Note: the PDK is modified. The flow below ran on IHP SG13G2 with a modified .lib file, in which the cells' delays, pin capacitances and power were randomly rescaled. The results are therefore not those of the original IHP SG13G2. The other PDK files (.lef, .gds, wire RC) are unchanged.

`src/rtl/fetch_ctrl.sv`:
```
// fetch_ctrl: instruction-fetch sequencer.
// Owns the architectural PC and keeps at most one instruction-memory request
// outstanding. Branch/jump redirects squash stale fetches. A one-entry buffer
// toward decode holds its instruction while decode stalls.
// Optional feature macro: FETCH_MISALIGN_CHK_EN. When it is defined, a
// redirect target is forced to word alignment and o_misalign pulses for one
// cycle after a misaligned target is seen.
module fetch_ctrl #(
    parameter logic [31:0] RESET_PC = 32'h0000_0000
) (
    input  logic        i_clk,
    input  logic        i_rst,
    output logic        o_imem_req,
    output logic [31:0] o_imem_addr,
    input  logic        i_imem_gnt,
    input  logic        i_imem_rvalid,
    input  logic [31:0] i_imem_rdata,
    input  logic        i_redirect,
    input  logic [31:0] i_redirect_pc,
    input  logic        i_stall,
    output logic        o_inst_valid,
    output logic [31:0] o_inst,
    output logic [31:0] o_inst_pc,
    output logic [31:0] o_inst_pc_plus4,
    output logic        o_misalign
);

    typedef enum logic [1:0] {
        ST_IDLE  = 2'd0,
        ST_REQ   = 2'd1,
        ST_WAIT  = 2'd2,
        ST_FLUSH = 2'd3
    } state_e;

    state_e      state_q, state_d;
    logic [31:0] pc_q, pc_d;
    logic        inst_valid_q, inst_valid_d;
    logic [31:0] inst_q, inst_d;
    logic [31:0] inst_pc_q, inst_pc_d;
    logic [31:0] inst_pc4_q, inst_pc4_d;
    logic        misalign_q, misalign_d;

    logic        consumed_s;
    logic        free_s;
    logic        req_s;
    logic        accept_s;
    logic        buf_wr_s;
    logic        target_misaligned_s;
    logic [31:0] target_s;

    // Handshake qualifiers: buffer occupancy and whether a request is taken.
    always_comb begin
        consumed_s = inst_valid_q & ~i_stall;
        free_s     = ~inst_valid_q | consumed_s;
        req_s      = (state_q == ST_REQ) & free_s;
        accept_s   = req_s & i_imem_gnt;
    end

`ifdef FETCH_MISALIGN_CHK_EN
    // Redirect target is forced onto a word boundary; low bits are reported.
    always_comb begin
        target_misaligned_s = (i_redirect_pc[1:0] != 2'b00);
        target_s            = i_redirect_pc & ~32'h0000_0003;
    end
`else
    // Redirect target is taken verbatim and never reported as misaligned.
    always_comb begin
        target_misaligned_s = 1'b0;
        target_s            = i_redirect_pc;
    end
`endif

    // Fetch sequencing: next state, next PC and buffer-write decision.
    always_comb begin
        state_d  = state_q;
        pc_d     = pc_q;
        buf_wr_s = 1'b0;
        case (state_q)
            ST_IDLE: begin
                state_d = ST_REQ;
                if (i_redirect) begin
                    pc_d = target_s;
                end else begin
                    pc_d = pc_q;
                end
            end
            ST_REQ: begin
                if (i_redirect) begin
                    // A granted request must have its response dropped.
                    pc_d    = target_s;
                    state_d = accept_s ? ST_FLUSH : ST_REQ;
                end else if (accept_s) begin
                    state_d = ST_WAIT;
                end else begin
                    state_d = ST_REQ;
                end
            end
            ST_WAIT: begin
                if (i_redirect) begin
                    // Response arriving with the redirect is already stale.
                    pc_d    = target_s;
                    state_d = i_imem_rvalid ? ST_REQ : ST_FLUSH;
                end else if (i_imem_rvalid) begin
                    buf_wr_s = 1'b1;
                    pc_d     = pc_q + 32'd4;
                    state_d  = ST_REQ;
                end else begin
                    state_d = ST_WAIT;
                end
            end
            ST_FLUSH: begin
                if (i_redirect) begin
                    pc_d = target_s;
                end else begin
                    pc_d = pc_q;
                end
                state_d = i_imem_rvalid ? ST_REQ : ST_FLUSH;
            end
            default: begin
                state_d = ST_IDLE;
                pc_d    = pc_q;
            end
        endcase
    end

    // Instruction buffer: redirect squashes, fresh write beats consumption.
    always_comb begin
        inst_valid_d = inst_valid_q;
        inst_d       = inst_q;
        inst_pc_d    = inst_pc_q;
        inst_pc4_d   = inst_pc4_q;
        if (i_redirect) begin
            inst_valid_d = 1'b0;
        end else if (buf_wr_s) begin
            inst_valid_d = 1'b1;
            inst_d       = i_imem_rdata;
            inst_pc_d    = pc_q;
            inst_pc4_d   = pc_q + 32'd4;
        end else if (consumed_s) begin
            inst_valid_d = 1'b0;
        end else begin
            inst_valid_d = inst_valid_q;
        end
        misalign_d = i_redirect & target_misaligned_s;
    end

    // State, PC and buffer registers.
    always_ff @(posedge i_clk or negedge i_rst) begin
        if (!i_rst) begin
            state_q      <= ST_IDLE;
            pc_q         <= RESET_PC;
            inst_valid_q <= 1'b0;
            inst_q       <= 32'h0000_0000;
            inst_pc_q    <= 32'h0000_0000;
            inst_pc4_q   <= 32'h0000_0004;
            misalign_q   <= 1'b0;
        end else begin
            state_q      <= state_d;
            pc_q         <= pc_d;
            inst_valid_q <= inst_valid_d;
            inst_q       <= inst_d;
            inst_pc_q    <= inst_pc_d;
            inst_pc4_q   <= inst_pc4_d;
            misalign_q   <= misalign_d;
        end
    end

    assign o_imem_req      = req_s;
    assign o_imem_addr     = pc_q;
    assign o_inst_valid    = inst_valid_q;
    assign o_inst          = inst_q;
    assign o_inst_pc       = inst_pc_q;
    assign o_inst_pc_plus4 = inst_pc4_q;
    assign o_misalign      = misalign_q;

endmodule

```
`config.mk`:
```
export PLATFORM = ihp-sg13g2
export DESIGN_NAME = fetch_ctrl
export DESIGN_NICKNAME = d
export VERILOG_FILES = /design/src/rtl/fetch_ctrl.sv
export SDC_FILE = /design/constraint.sdc
export NUM_CORES = 1
export LEC_CHECK = 0
export BUFFER_PORTS_ARGS = -buffer_cell sg13g2_buf_2
export CAP_MARGIN = 20
export CORE_ASPECT_RATIO = 0.7
export CORE_UTILIZATION = 56
export DETAILED_ROUTE_END_ITERATION = 16
export GPL_ROUTABILITY_DRIVEN = 1
export LIB_FILES = /design/modified/sg13g2_stdcell_typ_1p20V_25C.lib
export PLACE_DENSITY = 0.88
export SYNTH_ARGS = -nofsm -noshare
export SYNTH_HDL_FRONTEND = slang
export SYNTH_SLANG_ARGS = --single-unit
export TNS_END_PERCENT = 50
```
`constraint.sdc`:
```
create_clock -name i_clk -period 2.09 [get_ports i_clk]
set_clock_uncertainty 0.15 [all_clocks]
set_input_delay 0 -clock i_clk [delete_from_list [all_inputs] [get_ports i_clk]]
set_output_delay 0 -clock i_clk [all_outputs]
set_load 0.005 [all_outputs]
```
`ihp-sg13g2_excerpts/config.mk`:
```
# Some lines of ihp-sg13g2/config.mk
# The design's config.mk overrides what is set with ?=.
export DONT_USE_CELLS += \
sg13g2_lgcp_1 \
sg13g2_sighold \
sg13g2_slgcp_1 \
sg13g2_dfrbp_2
export IO_PLACER_V ?= Metal2
export IO_PLACER_H ?= Metal3
export MIN_ROUTING_LAYER    ?= Metal2
export MAX_ROUTING_LAYER    ?= Metal5
```
`ihp-sg13g2_excerpts/tech.lef`:
```
# Some lines of ihp-sg13g2/lef/sg13g2_tech.lef
LAYER Metal2
  TYPE ROUTING ;
  DIRECTION VERTICAL ;
  PITCH 0.48 ;
  WIDTH 0.20 ;
END Metal2
LAYER Metal3
  TYPE ROUTING ;
  DIRECTION HORIZONTAL ;
  PITCH 0.42 ;
  WIDTH 0.20 ;
END Metal3
LAYER Metal4
  TYPE ROUTING ;
  DIRECTION VERTICAL ;
  PITCH 0.48 ;
  WIDTH 0.20 ;
END Metal4
LAYER Metal5
  TYPE ROUTING ;
  DIRECTION HORIZONTAL ;
  PITCH 0.42 ;
  WIDTH 0.20 ;
END Metal5
# Some lines of ihp-sg13g2/lef/sg13g2_stdcell.lef
SITE CoreSite
  CLASS CORE ;
  SIZE 0.48 BY 3.78 ;
END CoreSite
```
`ihp-sg13g2_excerpts/setRC.tcl`:
```
# Some lines of ihp-sg13g2/setRC.tcl
# kohm/um and pF/um, for estimates until the routed wires are extracted.
set_layer_rc -layer Metal2 -resistance 2.53519E-03 -capacitance 1.69121E-04
set_layer_rc -layer Metal3 -resistance 1.54329E-03 -capacitance 1.82832E-04
set_layer_rc -layer Metal4 -resistance 6.31424E-04 -capacitance 1.66454E-04
set_layer_rc -layer Metal5 -resistance 6.84051E-04 -capacitance 8.57431E-05
set_wire_rc -signal -resistance 2.07259E-03 -capacitance 1.73072E-04
set_wire_rc -clock -resistance 2.48603E-03 -capacitance 1.44812E-04
```
`ihp-sg13g2_excerpts/modified/cells.lib`:
```
/* modified .lib (not the original values) */
/* Excerpt of the modified library that the flow read. It holds, for a selection of cell families,
   the type with the most instances after synthesis of the first run. It also covers part of the
   worst setup path after synthesis of the first run. Delay tables are given for some arcs of that
   path, cut to the rows and columns near its slews and loads. Where several tables fit an arc's
   edges, the slowest sets its delay; tables that set no delay on this path are left out. The other
   tables are samples, cut to their first index points. Other cells, attributes and tables are
   omitted. */
/* /design/modified/sg13g2_stdcell_typ_1p20V_25C.lib (modified) */
library (sg13g2_stdcell_typ_1p20V_25C) {
  delay_model : table_lookup;
  capacitive_load_unit (1,pf);
  leakage_power_unit : "1pW";
  time_unit : "1ns";
  voltage_unit : "1V";
  input_threshold_pct_fall : 50;
  input_threshold_pct_rise : 50;
  nom_voltage : 1.2;
  output_threshold_pct_fall : 50;
  output_threshold_pct_rise : 50;
  slew_lower_threshold_pct_fall : 20;
  slew_lower_threshold_pct_rise : 20;
  slew_upper_threshold_pct_fall : 80;
  slew_upper_threshold_pct_rise : 80;
  power_lut_template (POWER_7x7ds1) {
    variable_1 : input_transition_time;
    variable_2 : total_output_net_capacitance;
  }
  lu_table_template (TIMING_DELAY_7x7ds1) {
    variable_1 : input_net_transition;
    variable_2 : total_output_net_capacitance;
  }
  power_lut_template (passive_POWER_7x1ds1) {
    variable_1 : input_transition_time;
  }
  cell (sg13g2_a21oi_1) {
    area : 9.072;
    cell_leakage_power : 121.346;
    pin (Y) {
      direction : "output";
      function : "!((A1*A2)+B1)";
      timing () {
        related_pin : "A1";
        timing_sense : negative_unate;
        timing_type : combinational;
        cell_rise (TIMING_DELAY_7x7ds1) {
          index_1 ("0.0186, 0.0966");
          index_2 ("0.001, 0.0234");
          values ( \
            "0.0328371, 0.125092", \
            "0.0508535, 0.147813" \
          );
        }
      }
    }
    pin (A1) {
      direction : "input";
      capacitance : 0.00301392;
    }
    pin (A2) {
      direction : "input";
      capacitance : 0.00304949;
    }
    pin (B1) {
      direction : "input";
      capacitance : 0.00287829;
    }
  }
  cell (sg13g2_and4_1) {
    area : 14.5152;
    cell_leakage_power : 165.581;
    pin (X) {
      direction : "output";
      function : "(A*B*C*D)";
      timing () {
        related_pin : "A";
        timing_sense : positive_unate;
        timing_type : combinational;
        cell_rise (TIMING_DELAY_7x7ds1) {
          index_1 ("0.0186, 0.0966");
          index_2 ("0.001, 0.0234");
          values ( \
            "0.0933021, 0.161253", \
            "0.117965, 0.186479" \
          );
        }
      }
    }
    pin (A) {
      direction : "input";
      capacitance : 0.00253565;
    }
    pin (B) {
      direction : "input";
      capacitance : 0.0026705;
    }
    pin (C) {
      direction : "input";
      capacitance : 0.00266557;
    }
    pin (D) {
      direction : "input";
      capacitance : 0.00267409;
    }
  }
  cell (sg13g2_buf_1) {
    area : 7.2576;
    cell_leakage_power : 169.888;
    pin (X) {
      direction : "output";
      function : "A";
      timing () {
        related_pin : "A";
        timing_sense : positive_unate;
        timing_type : combinational;
        cell_fall (TIMING_DELAY_7x7ds1) {
          index_1 ("0.0186, 0.0966");
          index_2 ("0.001, 0.0234, 0.039");
          values ( \
            "0.0347809, 0.0712081, 0.0942308", \
            "0.0564177, 0.0938098, 0.116876" \
          );
        }
      }
    }
    pin (A) {
      direction : "input";
      capacitance : 0.00208232;
    }
  }
  cell (sg13g2_dfrbpq_1) {
    area : 48.9888;
    cell_leakage_power : 694.302;
    pin (Q) {
      direction : "output";
      function : "IQ";
      timing () {
        related_pin : "CLK";
        timing_sense : non_unate;
        timing_type : rising_edge;
        cell_rise (TIMING_DELAY_7x7ds1) {
          index_1 ("0.0186, 0.0966");
          index_2 ("0.001, 0.0234");
          values ( \
            "0.143807, 0.203832", \
            "0.178372, 0.238926" \
          );
        }
      }
    }
    pin (CLK) {
      direction : "input";
      capacitance : 0.00293586;
      internal_power () {
        rise_power (passive_POWER_7x1ds1) {
          index_1 ("0.0186, 0.0966, 0.174");
          values ( \
            "0.012041, 0.0116199, 0.0116487" \
          );
        }
      }
    }
    pin (D) {
      direction : "input";
      capacitance : 0.0015048;
    }
    pin (RESET_B) {
      direction : "input";
      capacitance : 0.00539186;
    }
    ff (IQ,IQN) {
      clear : "RESET_B'";
      clocked_on : "CLK";
      next_state : "D";
    }
  }
  cell (sg13g2_inv_1) {
    area : 5.4432;
    cell_leakage_power : 52.2927;
    pin (Y) {
      direction : "output";
      function : "!(A)";
      timing () {
        related_pin : "A";
        timing_sense : negative_unate;
        timing_type : combinational;
        cell_rise (TIMING_DELAY_7x7ds1) {
          index_1 ("0.0186, 0.0966");
          index_2 ("0.001, 0.0234, 0.039");
          values ( \
            "0.0135727, 0.056032, 0.0845704", \
            "0.02629, 0.0840701, 0.113746" \
          );
        }
      }
    }
    pin (A) {
      direction : "input";
      capacitance : 0.00344094;
    }
  }
  cell (sg13g2_mux2_1) {
    area : 18.144;
    cell_leakage_power : 211.852;
    pin (X) {
      direction : "output";
      function : "(!S*A0)+(S*A1)";
      timing () {
        related_pin : "S";
        timing_sense : negative_unate;
        timing_type : combinational;
        when : "(A0 * !A1)";
        cell_fall (TIMING_DELAY_7x7ds1) {
          index_1 ("0.0186, 0.0966, 0.174");
          index_2 ("0.001, 0.0234");
          values ( \
            "0.134449, 0.198543", \
            "0.166832, 0.230857", \
            "0.187468, 0.251378" \
          );
        }
      }
      internal_power () {
        related_pin : "S";
        rise_power (POWER_7x7ds1) {
          index_1 ("0.0186, 0.0966");
          index_2 ("0.001, 0.0234, 0.039");
          values ( \
            "0.00971214, 0.0101194, 0.0101488", \
            "0.00961441, 0.010001, 0.0100635" \
          );
        }
      }
    }
    pin (A0) {
      direction : "input";
      capacitance : 0.00250249;
    }
    pin (A1) {
      direction : "input";
      capacitance : 0.00259615;
    }
    pin (S) {
      direction : "input";
      capacitance : 0.00454528;
    }
  }
  cell (sg13g2_nand2_1) {
    area : 7.2576;
    cell_leakage_power : 99.9321;
    pin (Y) {
      direction : "output";
      function : "!(A*B)";
    }
    pin (A) {
      direction : "input";
      capacitance : 0.00285707;
    }
    pin (B) {
      direction : "input";
      capacitance : 0.00294834;
    }
  }
  cell (sg13g2_nand4_1) {
    area : 10.8864;
    pin (Y) {
      direction : "output";
      function : "!(A*B*C*D)";
      timing () {
        related_pin : "C";
        timing_sense : negative_unate;
        timing_type : combinational;
        cell_fall (TIMING_DELAY_7x7ds1) {
          index_1 ("0.0186, 0.0966");
          index_2 ("0.001, 0.0234");
          values ( \
            "0.0910682, 0.295681", \
            "0.120566, 0.330167" \
          );
        }
      }
      timing () {
        related_pin : "D";
        timing_sense : negative_unate;
        timing_type : combinational;
        cell_fall (TIMING_DELAY_7x7ds1) {
          index_1 ("0.174, 0.3294, 0.6408");
          index_2 ("0.001, 0.0234");
          values ( \
            "0.145475, 0.360451", \
            "0.175363, 0.407117", \
            "0.215779, 0.485734" \
          );
        }
      }
    }
    pin (A) {
      direction : "input";
      capacitance : 0.00284232;
    }
    pin (B) {
      direction : "input";
      capacitance : 0.00298024;
    }
    pin (C) {
      direction : "input";
      capacitance : 0.00299878;
    }
    pin (D) {
      direction : "input";
      capacitance : 0.00296935;
    }
  }
  cell (sg13g2_nor2_1) {
    area : 7.2576;
    cell_leakage_power : 103.654;
    pin (Y) {
      direction : "output";
      function : "!(A+B)";
    }
    pin (A) {
      direction : "input";
      capacitance : 0.00374004;
    }
    pin (B) {
      direction : "input";
      capacitance : 0.00359044;
    }
  }
  cell (sg13g2_nor4_2) {
    area : 21.7728;
    pin (Y) {
      direction : "output";
      function : "!(A+B+C+D)";
      timing () {
        related_pin : "A";
        timing_sense : negative_unate;
        timing_type : combinational;
        cell_rise (TIMING_DELAY_7x7ds1) {
          index_1 ("0.0186, 0.0966, 0.174");
          index_2 ("0.001, 0.0468");
          values ( \
            "0.0978595, 0.33978", \
            "0.120261, 0.362666", \
            "0.134916, 0.379856" \
          );
        }
      }
    }
    pin (A) {
      direction : "input";
      capacitance : 0.00708342;
    }
    pin (B) {
      direction : "input";
      capacitance : 0.00703211;
    }
    pin (C) {
      direction : "input";
      capacitance : 0.00697663;
    }
    pin (D) {
      direction : "input";
      capacitance : 0.00680678;
    }
  }
  cell (sg13g2_o21ai_1) {
    area : 9.072;
    cell_leakage_power : 116.509;
    pin (Y) {
      direction : "output";
      function : "!((A1+A2)*B1)";
      timing () {
        related_pin : "A1";
        timing_sense : negative_unate;
        timing_type : combinational;
        cell_rise (TIMING_DELAY_7x7ds1) {
          index_1 ("0.0186, 0.0966, 0.174");
          index_2 ("0.001, 0.0234, 0.039");
          values ( \
            "0.0655047, 0.219154, 0.324364", \
            "0.0934413, 0.250911, 0.356399", \
            "0.111606, 0.27809, 0.383963" \
          );
        }
      }
      internal_power () {
        related_pin : "B1";
        rise_power (POWER_7x7ds1) {
          index_1 ("0.0186, 0.0966");
          index_2 ("0.001, 0.0234");
          values ( \
            "0.00238207, 0.00310443", \
            "0.00216635, 0.00277245" \
          );
        }
      }
    }
    pin (A1) {
      direction : "input";
      capacitance : 0.00343898;
    }
    pin (A2) {
      direction : "input";
      capacitance : 0.00340741;
    }
    pin (B1) {
      direction : "input";
      capacitance : 0.00327382;
    }
  }
  cell (sg13g2_or2_1) {
    area : 9.072;
    cell_leakage_power : 130.98;
    pin (X) {
      direction : "output";
      function : "(A+B)";
      timing () {
        related_pin : "A";
        timing_sense : positive_unate;
        timing_type : combinational;
        cell_rise (TIMING_DELAY_7x7ds1) {
          index_1 ("0.0186, 0.0966");
          index_2 ("0.001, 0.0234, 0.039");
          values ( \
            "0.0501664, 0.108883, 0.147539", \
            "0.0832421, 0.142425, 0.181127" \
          );
        }
      }
    }
    pin (A) {
      direction : "input";
      capacitance : 0.00261688;
    }
    pin (B) {
      direction : "input";
      capacitance : 0.00243495;
    }
  }
  cell (sg13g2_tielo) {
    area : 7.2576;
    cell_leakage_power : 46.2784;
    pin (L_LO) {
      direction : "output";
      function : "0";
    }
  }
  cell (sg13g2_xor2_1) {
    area : 14.5152;
    cell_leakage_power : 229.173;
    pin (X) {
      direction : "output";
      function : "(A^B)";
      timing () {
        related_pin : "A";
        timing_sense : non_unate;
        timing_type : combinational;
        cell_rise (TIMING_DELAY_7x7ds1) {
          index_1 ("0.0186, 0.0966");
          index_2 ("0.001, 0.0234, 0.039");
          values ( \
            "0.0463937, 0.150627, 0.222016", \
            "0.0689983, 0.176776, 0.248397" \
          );
        }
      }
    }
    pin (A) {
      direction : "input";
      capacitance : 0.00568782;
    }
    pin (B) {
      direction : "input";
      capacitance : 0.00508425;
    }
  }
}
```
Results with the modified .lib:
Use of the excerpt's cells after synthesis of the first run --
Cells by type:
- dfrbpq_1 | number 129, total area 6319.6 sq um
- nand2_1 | number 66, total area 479.0 sq um
- mux2_1 | number 60, total area 1088.6 sq um
- o21ai_1 | number 60, total area 544.3 sq um
- buf_1 | number 44, total area 319.3 sq um
- xor2_1 | number 37, total area 537.1 sq um
- nor2_1 | number 16, total area 116.1 sq um
- a21oi_1 | number 15, total area 136.1 sq um
- nand4_1 | number 13, total area 141.5 sq um
- inv_1 | number 10, total area 54.4 sq um
- and4_1 | number 5, total area 72.6 sq um
- or2_1 | number 3, total area 27.2 sq um
- nor4_2 | number 1, total area 21.8 sq um
- tielo | number 1, total area 7.3 sq um
- other types (15) | number 78, total area 832.6 sq um
- all cells | number 538, total area 10697.5 sq um

Cell delays on the worst setup path before layout of the first run --
Ideal clock, no wire load.
Launch: kind reg-to-reg, clock arrival at the launching flip-flop 0.0000 ns
Arcs:
- dfrbpq_1 | arc CLK->Q, edges rise->rise, input slew 0.0000 ns, output load 0.0130 pF, arc delay 0.1677 ns
- buf_8 | arc A->X, edges rise->rise, input slew 0.0582 ns, output load 0.0296 pF, arc delay 0.0570 ns
- nand4_1 | arc C->Y, edges rise->fall, input slew 0.0197 ns, output load 0.0021 pF, arc delay 0.1011 ns
- buf_1 | arc A->X, edges fall->fall, input slew 0.0787 ns, output load 0.0183 pF, arc delay 0.0802 ns
- nor4_2 | arc A->Y, edges fall->rise, input slew 0.0434 ns, output load 0.0231 pF, arc delay 0.2217 ns
- nand4_1 | arc D->Y, edges rise->fall, input slew 0.2265 ns, output load 0.0085 pF, arc delay 0.2296 ns
- nor2_1 | arc B->Y, edges fall->rise, input slew 0.1611 ns, output load 0.0083 pF, arc delay 0.1069 ns
- mux2_1 | arc S->X, edges rise->fall, input slew 0.0950 ns, output load 0.0015 pF, arc delay 0.1677 ns
End of the path: arrival time 1.1318 ns, required time 1.8282 ns, setup slack 0.6964 ns

Results with the modified .lib:
==> impl_results.md, run 1 <==
- Core box area: 18700 um2
- Crit path max fanout: 7
- Routed Antenna Nets: 0
- # diodes: 0
- Top-area cell type share of the netlist area: 0.591
- Hold Path Class: input pin to register
- Detailed Place HPWL: 19500 um
- Startpoint Class: register
- Grt ovf: 0
- Pre-CTS setup slack: 0.458 ns
- Most common cell in the netlist: dfrbpq_1
- DRC: 0
- Gr usage total: 0.130
- Worst-Margin Slew: 0.368 ns
- DRT iter0 DRCs: 537
- Clock tree buffer depth: 3
- Die ar.: 30200 um2
- Net Count, Synth: 608
- Cell area after synthesis: 10700 um2
- Combinational power share: 0.153
- Clock sinks: 129
- Max-fanout violation count: 1
- Skew-Pair Late Insertion Delay: 0.22 ns
- Port-buffer cells: 199
- Synth Register Bits: 129
- Worst rel slew slack: 0.853
- Area grow syn2layout: 45.5%
- Tap cells: 0
- Status: finished with violations
- WHS: 0.0333 ns
- Largest net degree at the start of global routing: 17
- Max Freq: 0.519 GHz
- Fraction of the yosys area taken by sequential cells: 0.591
- Global-route wire length before repair: 43900 um
- DR WL/cell: 33.0 um
- Final TNS setup: 0 ns
- Post-DP Area: 12600 um2
- Min Tclk post-route: 1.93 ns
- Yosys top cell by area: dfrbpq_1
- Synth Warn #: 1
- Die Ht: 151 um
- Failing checks: max-fanout violations
- Dominant synthesized flop cell: dfrbpq_1
- DRT Pass-1 Iters: 5
- Die width: 200 um
- Multi-input logic area: 3880 um2
- Sequential Power Share: 0.523
- Most instantiated cells after synthesis: dfrbpq_1 (129), nand2_1 (66), mux2_1 (60), o21ai_1 (60), buf_1 (44)
- Leakage dissipation: 435 nW
- Final Hold Vio Count: 0
- Layout cell share with drive strength beyond 1: 0.283
- H-tree level count: 5
- Post-Syn Area per Cell: 19.9 um2
- VDD IR-drop max: 13.0 mV
- Design area: 15600 um2
- Max cap viols: 0
- Initial core utilization: 0.573
- Switch Pwr: 1.87 mW
- Cell Pwr Density: 620 nW/um2
- Vias per cell: 6.16
- Initial antenna violation count: 0
- Final setup viols: 0
- Final WS setup: 0.162 ns
- Filler cell count: 573
- Switching Fraction: 0.194
- Cts bufs inserted: 49
- Metal4 routed WL: 1220 um
- Final Max Slew Viols: 0
- Library cells used by synthesis: 29
- Clock Pin Slew Worst Setup and Hold Paths: 0.02 ns
- DR vias: 5496
- FF+latch area: 6320 um2
- Worst EP required: 2.05 ns
- Core Rows: 30
- WS Path Type: register to register
- Pint: 7.78 mW
- Critical Path Sink Type: register
- Vias in the first global route: 5589
- DR WL Metal3: 12900 um
- Mapped Cells: 538
- Crit path DAT: 1.89 ns
- Unrepaired setup endpoints after global routing: false
- Fin nets: 963
- Final GP Congestion: 0.556
- Fin crit share: 0.922
- Synth top area cells: dfrbpq_1 (59%), mux2_1 (10%), o21ai_1 (5.1%), xor2_1 (5.0%), nand2_1 (4.5%)
- CTS tree: done
- Clk network pwr share: 0.325
- Boundary pin count: 201
- Power, Total: 9.65 mW
- Routed wire length: 29400 um
- Root Buffer: buf_8
- Metal2 wire length: 15200 um
==> metal layers <==
metal | track usage | up-vias | part of all wire
Metal5 | 0 | - | 0.0012
Metal4 | 0.00679 | 2 | 0.041
Metal3 | 0.197 | 208 | 0.44
Metal2 | 0.333 | 2647 | 0.52
Metal1 | - | 2639 | -
==> flip-flops by register name, summed over array words and instances, names as in the netlist <==
name,flops
o_inst,32
state_q,2
o_imem_addr,32
o_inst_pc,32
o_inst_pc_plus4,30
o_inst_valid,1
==> cells by family (layout without fill, tap and decap cells) <==
family                    count (synthesis)  after routing  share of synthesized area
and+or+nand+nor                         152            152                      0.124
DFF                                     129            129                      0.591
AOI/OAI and AO/OA                        83             83                     0.0721
buffers and inverters                    65            419                     0.0456
muxes                                    60             60                      0.102
xor gates and xnor gates                 48             48                     0.0651
other                                     1              1                   0.000678
==> per-stage QoR <==
step	utilization	instances
final	0.834	892
after floorplan	-	538
after global routing	0.834	892
after global placement	0.673	751
after CTS	0.834	892
after detailed placement	0.673	751
==> cell usage in the layout (no fill, tap or decap) <==
cell type	instances
nor4_1	2
a21oi_1	15
nor2b_1	6
and4_1	5
nand2_1	66
a21o_1	2
a22oi_1	6
inv_1	11
or3_1	1
nand2b_1	2
buf_8	33
and3_1	2
o21ai_1	60
and2_1	5
mux2_1	60
buf_16	16
nor2_1	16
tielo	1
xor2_1	37
nand3b_1	1
dfrbpq_1	129
buf_1	68
nor3_2	2
dlygate4sd3_1	91
nand4_1	13
nor3_1	5
or2_1	3
nand3_1	22
xnor2_1	11
nor4_2	1
buf_2	200
==> path summary, 6_finish.rpt <==
path | startpoint | to | slack (ns) | cells past startpoint
worst max-delay path | o_imem_addr[4] | o_imem_addr[16] | 0.16 | 7
worst min-delay path | i_redirect | o_imem_addr[21] | 0.03 | 5
worst max register to register | o_imem_addr[4] | o_imem_addr[16] | 0.16 | 7
worst min register to register | o_inst_pc_plus4[7] | o_inst_pc_plus4[7] | 0.12 | 2
max in group asynchronous | i_rst | o_inst_pc[5] | 1.05 | 6
min in group asynchronous | i_rst | o_imem_addr[22] | 0.06 | 2
==> critical path, cell delays in order, from the launching register on <==
cell	delay (ns)
dfrbpq_1	0.24
nand4_1	0.27
buf_1	0.13
nor4_1	0.33
nand3_1	0.19
xor2_1	0.11
o21ai_1	0.14
dlygate4sd3_1	0.27
==> timing repair <==
item	in CTS	in global routing
resized for setup	0	0
hold buffers	91	0
setup buffers	0	0
endpoints found under the hold margin	91	0
==> power groups by stage <==
stage / clock, mW / sequential (mW) / combinational (mW)
after global routing: 3.27 / 5.10 / 1.59
after floorplan: 0 / 4.96 / 0.526
after detailed placement: 0 / 5.03 / 1.31
after CTS: 3.11 / 5.02 / 1.44
after global placement: 0 / 4.99 / 1.28
final: 3.13 / 5.04 / 1.47
==> layout make-up <==
cell class	count	area share
repair buffers	359	0.244
multi-input cells	343	0.249
inverters	10	0.00350
tie cells	1	0.000466
clock buffers	49	0.0966
clock inverters	1	0.000350
flip-flops and latches	129	0.406
No activity file was read; power rests on OpenSTA's default activity.
==> inputs of run 2 (changes only) <==
--- a/config.mk
+++ b/config.mk
@@ -8,11 +8,10 @@
 export BUFFER_PORTS_ARGS = -buffer_cell sg13g2_buf_2
 export CAP_MARGIN = 20
 export CORE_ASPECT_RATIO = 0.7
-export CORE_UTILIZATION = 56
+export CORE_UTILIZATION = 28
 export DETAILED_ROUTE_END_ITERATION = 16
 export GPL_ROUTABILITY_DRIVEN = 1
 export LIB_FILES = /design/modified/sg13g2_stdcell_typ_1p20V_25C.lib
-export PLACE_DENSITY = 0.88
 export SYNTH_ARGS = -nofsm -noshare
 export SYNTH_HDL_FRONTEND = slang
 export SYNTH_SLANG_ARGS = --single-unit
==> constraint.sdc (replaced) <==
create_clock -name i_clk -period 2.45 [get_ports i_clk]
set_clock_uncertainty 0.15 [all_clocks]
set_input_delay 0 -clock i_clk [delete_from_list [all_inputs] [get_ports i_clk]]
set_output_delay 0 -clock i_clk [all_outputs]
set_load 0.005 [all_outputs]
Results with the modified .lib:
==> run 2 against run 1 <==
Net effect: the run still ends with max-fanout violations unresolved; sequential share of layout area is 0.35 points higher; routed wire length is 3.6% lower; register-to-register slack better by 0.50 ns; cell count is 0.90% lower; global-route usage is 6.1 points lower; sequential power is 15% lower; via count is 9.1% lower; first-iteration DRC count is 61% lower; worst hold slack worse by 0.013 ns; count of clock-buffer cells in the layout stayed put; combinational power is 18% lower; critical path type unchanged.
==> impl_results.md, run 2 (synthesized netlist as in run 1, its figures left out) <==
- Status: finished with violations
- Failing checks: max-fanout violations
- Cell Chain, Critical Path: buf_1, nand3_1, nor3_2, nand4_1, xor2_1, o21ai_1, dlygate4sd3_1
- Port-buffer cells: 199
- Critical Path Sink Type: register
- Hold path depth: 4
- Layout cell share with drive strength beyond 1: 0.284
- Worst-Margin Slew: 0.386 ns
- Post-DP Area: 12600 um2
- Routed Antenna Nets: 0
- Most frequent cells in the layout: buf_2 (199), dfrbpq_1 (129), dlygate4sd3_1 (83)
- Critical Path Max Stage Delay: 0.30 ns
- Pre-CTS setup slack: 0.749 ns
- CTS tree: done
- Clock Pin Slew Worst Setup and Hold Paths: 0.02 ns
- Crit path max fanout: 8
- DRC: 0
- DRT Pass-1 Iters: 4
- Die width: 269 um
- Skew-Pair Late Insertion Delay: 0.22 ns
- Worst EP required: 2.41 ns
- Post-CTS Resized: 0
- R2r setup slk: 0.67 ns
- Switch Pwr: 1.53 mW
- H-tree level count: 5
- Die ar.: 53300 um2
- DRT iter0 DRCs: 209
- Fin nets: 955
- Clock sinks: 129
- WHS: 0.0200 ns
- Final Max Slew Viols: 0
- Worst rel slew slack: 0.846
- Sequential Power Share: 0.524
- Cell Pwr Density: 529 nW/um2
- DR WL/cell: 32.1 um
- Design area: 15400 um2
- Global-route wire length before repair: 41700 um
- Combinational power share: 0.148
- # diodes: 0
- VDD IR-drop max: 12.9 mV
- Boundary pin count: 201
- Max-fanout violation count: 1
- Commonest non-fill, non-tap cell in the layout: buf_2
- Final Hold Vio Count: 0
- Reg2reg end: o_imem_addr[12]
- Vias per cell: 5.65
- Clk network pwr share: 0.327
- Root Buffer: buf_8
- Unrepaired setup endpoints after global routing: false
- Routed wire length: 28400 um
- Crit path DAT: 1.75 ns
- Final setup viols: 0
- Final WS setup: 0.666 ns
- Clock tree buffer depth: 3
- FF+latch area: 6320 um2
- Largest net degree at the start of global routing: 17
- Tap cells: 0
- Final core occ: 0.417
- DR vias: 4994
- Filler cell count: 2176
- Final GP Congestion: 0.536
- Reg2reg path depth: 7
- Cts bufs inserted: 49
- WS Path Type: register to register
- Vias in the first global route: 5472
- Gr usage total: 0.0697
- Max Freq: 0.560 GHz
- Switching Fraction: 0.188
- Core Rows: 42
- Initial antenna violation count: 0
- Grt ovf: 0
- Startpoint Class: register
- Leakage dissipation: 1330 nW
- Crit path max-delay cell type: nor3_2
- Die Ht: 199 um
- Initial core utilization: 0.289
- Pint: 6.63 mW
- Final TNS setup: 0 ns
- Hold_sp: i_redirect_pc[16]
- Hold Path Class: input pin to register
- Max cap viols: 0
- Multi-input logic area: 3880 um2
- Hold Path End: o_imem_addr[16]
- Min Tclk post-route: 1.78 ns
- Fin crit share: 0.728
- Detailed Place HPWL: 21200 um
- Area grow syn2layout: 44.3%
- Core box area: 37000 um2
- Reg-to-reg critical path startpoint: o_imem_addr[2]
==> run 2: cell count changes in the layout (fill, tap and decap cells not counted), sizes merged <==
cell	previous run	this run
dlygate4sd3	91	83
==> run 2: worst max-delay path by stage <==
stage / from / endpoint / slack [ns] / depth (start not counted)
final: o_imem_addr[2] / o_imem_addr[12] / 0.67 / 7
after global routing: o_imem_addr[2] / o_imem_addr[12] / 0.48 / 7
after CTS: o_imem_addr[2] / o_imem_addr[12] / 0.68 / 7
after detailed placement: state_q[1] / o_imem_addr[16] / 0.75 / 6
after global placement: o_imem_addr[4] / o_imem_addr[24] / 0.77 / 7
after floorplan: o_imem_addr[8] / o_imem_addr[31] / 1.06 / 7
==> run 2: area by class of cell <==
type / count / area share
Multi-Input combinational cell: 343 / 0.252
Inverter: 10 / 0.00353
Tie cell: 1 / 0.000470
Clock buffer: 49 / 0.0974
Timing Repair Buffer: 351 / 0.237
Sequential cell: 129 / 0.409
Clock inverter: 1 / 0.000353
==> run 2: power by group through the flow <==
stage	registers [mW]	clock network, mW	logic [mW]
finish	4.28	2.67	1.21
global route	4.33	2.79	1.33
CTS	4.28	2.69	1.22
detailed placement	4.29	0	1.12
global placement	4.27	0	1.12
floorplan	4.23	0	0.448
==> run 2: routing by layer <==
| metal | wire, um | global-route usage | part of all wire |
|---|---|---|---|
| Metal5 | 0 | 0 | 0 |
| Metal4 | 366 | 0.00197 | 0.013 |
| Metal2 | 13300 | 0.148 | 0.47 |
| Metal3 | 14600 | 0.130 | 0.52 |
==> run 2: through the flow <==
stage,power [mW],cells
6_report,8.16,884
3_5_place_dp,5.41,751
2_1_floorplan,4.68,538
4_1_cts,8.19,884
3_3_place_gp,5.40,751
5_1_grt,8.45,884
==> run 2: timing repair <==
action                    CTS  global route
hold buffers               83             0
hold endpoints to repair   85             0
setup buffers               0             0
==> run 2: worst max-delay path: cells and delay by family, from the launching register on <==
family	cells	cell delay [ns]
AND/OR/NAND/NOR	3	0.78
AO/OA/AOI/OAI	1	0.09
buffers and inverters	2	0.40
XOR/XNOR	1	0.11
flip-flops	1	0.16
==> inputs of run 3 (changes only) <==
--- a/config.mk
+++ b/config.mk
@@ -5,6 +5,7 @@
 export SDC_FILE = /design/constraint.sdc
 export NUM_CORES = 1
 export LEC_CHECK = 0
+export ABC_AREA = 1
 export BUFFER_PORTS_ARGS = -buffer_cell sg13g2_buf_2
 export CAP_MARGIN = 20
 export CORE_ASPECT_RATIO = 0.7
==> constraint.sdc (replaced) <==
create_clock -name i_clk -period 1.4 [get_ports i_clk]
set_clock_uncertainty 0.15 [all_clocks]
set_input_delay 0 -clock i_clk [delete_from_list [all_inputs] [get_ports i_clk]]
set_output_delay 0 -clock i_clk [all_outputs]
set_load 0.005 [all_outputs]
Results with the modified .lib:
==> run 3 against run 2 <==
Net effect: the run ends with max-fanout violations, negative setup slack unresolved; count of clock-buffer cells in the layout is 1 higher; clock power is 76% higher; via count is 3.8% higher; global-route usage is 0.080 points lower; core utilization is 1.5 points higher; synthesized cell count is 5.8% higher; sequential power is 80% higher; critical path type unchanged; critical endpoint is now o_imem_addr[30]; largest power group unchanged.
==> impl_results.md, run 3 <==
- CP startpoint: o_imem_addr[3]
- Clk network pwr share: 0.316
- Power, Total: 14.9 mW
- Dominant synthesized flop cell: dfrbpq_1
- Final Max Slew Viols: 0
- Crit path max fanout: 3
- Most instantiated cells after synthesis: dfrbpq_1 (129), inv_1 (98), a21oi_1 (94), nor2_1 (74), mux2_1 (49)
- Status: finished with violations
- Post-DP Area: 12900 um2
- Fin crit share: 1.37
- Worst rel slew slack: 0.934
- Synth Warn #: 1
- Area grow syn2layout: 50.9%
- Multi-input logic area: 3400 um2
- Worst-Margin Slew: 0.167 ns
- Grt ovf: 0
- Cell area after synthesis: 10500 um2
- Core Rows: 42
- Startpoint Class: register
- Synth Register Bits: 129
- Hold path depth: 3
- Die ar.: 52500 um2
- Failing checks: max-fanout violations, negative setup slack
- Yosys top cell by area: dfrbpq_1
- Routed Antenna Nets: 0
- Reg2reg path depth: 23
- Initial antenna violation count: 0
- Gr usage total: 0.0689
- Reg-to-reg critical path startpoint: o_imem_addr[3]
- Critical Path Sink Type: register
- Min Tclk post-route: 1.92 ns
- H-tree level count: 5
- Metal4 routed WL: 154 um
- DRT Pass-1 Iters: 4
- Net Count, Synth: 639
- Max cap viols: 0
- Leakage dissipation: 1290 nW
- DRC: 0
- Boundary pin count: 201
- Port-buffer cells: 199
- Die width: 266 um
- DR WL/cell: 28.4 um
- Mapped Cells: 569
- Final setup viols: 31
- DR vias: 5182
- Design area: 15800 um2
- Global-route wire length before repair: 41000 um
- Reg2reg end: o_imem_addr[30]
- WHS: 0.0250 ns
- DR WL Metal3: 14200 um
- Commonest non-fill, non-tap cell in the layout: buf_2
- WS Path Type: register to register
- Skew-Pair Late Insertion Delay: 0.22 ns
- Cts bufs inserted: 49
- Final WS setup: -0.521 ns
- # diodes: 0
- Routed wire length: 28000 um
- Most frequent cells in the layout: buf_2 (215), dfrbpq_1 (127), inv_1 (99), buf_1 (99), a21oi_1 (87)
- Critical Path End: o_imem_addr[30]
- VDD IR-drop max: 9.42 mV
- Vias in the first global route: 5666
- Layout cell share with drive strength beyond 1: 0.297
- Sequential Power Share: 0.518
- Clock sinks: 129
- Most common cell in the netlist: dfrbpq_1
- Switching Fraction: 0.193
- Fin nets: 1054
- Metal2 wire length: 13600 um
- Filler cell count: 2183
- Final GP Congestion: 0.577
- Inst Count DP: 848
- Post-Syn Area per Cell: 18.4 um2
- Tap cells: 0
- Vias per cell: 5.27
- Library cells used by synthesis: 25
- Largest net degree at the start of global routing: 17
- Combinational power share: 0.166
- Max-fanout violation count: 1
- CTS tree: done
- Pint: 12.0 mW
- Final core occ: 0.432
- Max Freq: 0.521 GHz
- Switch Pwr: 2.87 mW
- Clock Pin Slew Worst Setup and Hold Paths: 0.02 ns
- Core box area: 36700 um2
- R2r setup slk: -0.52 ns
- Die Ht: 197 um
- DRT iter0 DRCs: 181
- Synth top area cells: dfrbpq_1 (60%), mux2_1 (8.5%), a21oi_1 (8.1%), nor2_1 (5.1%), inv_1 (5.1%)
- Crit path DAT: 1.89 ns
- Worst EP required: 1.37 ns
- Final TNS setup: -9.06 ns
- FF+latch area: 6320 um2
- Fraction of the yosys area taken by sequential cells: 0.602
- Final Hold Vio Count: 0
- Initial core utilization: 0.286
- Top-area cell type share of the netlist area: 0.602
- Cell Pwr Density: 940 nW/um2
- Hold Path Class: input pin to register
- Unrepaired setup endpoints after global routing: true
- Clock tree buffer depth: 3
- Detailed Place HPWL: 21300 um
- Pre-CTS setup slack: -0.577 ns
- Root Buffer: buf_8
- Final non-filler cell total: 984
==> run 3: cell count changes after synthesis, moves of 8 or more <==
cell     previous run  this run
a21o_1              2        10
a21oi_1            15        94
a22oi_1             6        19
buf_1              44        30
buf_2              10         2
inv_1              10        98
mux2_1             60        49
nand2_1            66         4
nand3_1            22         8
nand4_1            13         0
nor2_1             16        74
o21ai_1            60         0
xnor2_1            11        19
xor2_1             37         2
==> run 3: cells by family (layout without fill, tap and decap cells) <==
| logic type | Yosys count | count (layout) | share of synthesized area |
|---|---|---|---|
| buffers and inverters | 131 | 546 | 0.0776 |
| DFF | 129 | 129 | 0.602 |
| AOI/OAI and AO/OA | 126 | 126 | 0.117 |
| and+or+nand+nor | 112 | 112 | 0.0884 |
| muxes | 49 | 49 | 0.0847 |
| xor gates and xnor gates | 21 | 21 | 0.0291 |
| other | 1 | 1 | 0.000692 |
==> run 3: layout make-up <==
type / instances / area share
clock buffer: 50 / 0.0955
clock inverter: 1 / 0.000344
inverter: 98 / 0.0337
multi-input combinational: 308 / 0.215
sequential: 129 / 0.399
tie: 1 / 0.000459
timing repair buffer: 397 / 0.256
==> run 3: repair_timing <==
item	in CTS	in global routing
hold buffers	79	1
resized for setup	7	6
pin swaps	3	2
hold endpoints to repair	88	1
setup endpoints to repair	33	38
cloned	0	0
setup buffers	5	1
==> run 3: power groups by stage <==
stage / clock network, mW / registers [mW] / logic (mW)
floorplan: 0 / 7.68 / 0.902
global placement: 0 / 7.71 / 2.30
detailed placement: 0 / 7.72 / 2.33
CTS: 4.74 / 7.72 / 2.48
global route: 4.92 / 7.81 / 2.71
finish: 4.70 / 7.70 / 2.47
==> run 3: how the worst min path moves through the flow <==
stage	startpoint	slack (ns)	to
2_1_floorplan	i_rst	-0.06	o_imem_addr[0]
3_3_place_gp	i_imem_rvalid	-0.002	state_q[0]
3_5_place_dp	i_imem_rvalid	0.002	state_q[0]
4_1_cts	i_imem_rdata[26]	0.004	o_inst[26]
5_1_grt	i_imem_rdata[3]	0.001	o_inst[3]
6_report	i_imem_rdata[3]	0.03	o_inst[3]
==> run 3: critical path: stages (launching register included) <==
cell	delay, ns
dfrbpq_2	0.16
nand2_2	0.07
nor3_2	0.09
nand3_1	0.09
buf_2	0.06
nor3_2	0.07
nand3_1	0.09
buf_2	0.06
nor3_2	0.07
nand3_1	0.09
buf_2	0.06
nor3_2	0.08
nand3_1	0.09
buf_2	0.06
nor3_2	0.07
nand2_2	0.06
buf_4	0.06
nor3_2	0.08
buf_2	0.07
inv_1	0.02
a21oi_2	0.05
inv_1	0.03
a21oi_2	0.04
inv_1	0.02
==> run 3: per-layer routing <==
metal	track usage	vias up	share of wire
Metal4	0	0	0.0055
Metal5	0	-	0
Metal1	-	2769	-
Metal2	0.148	2365	0.49
Metal3	0.129	48	0.51
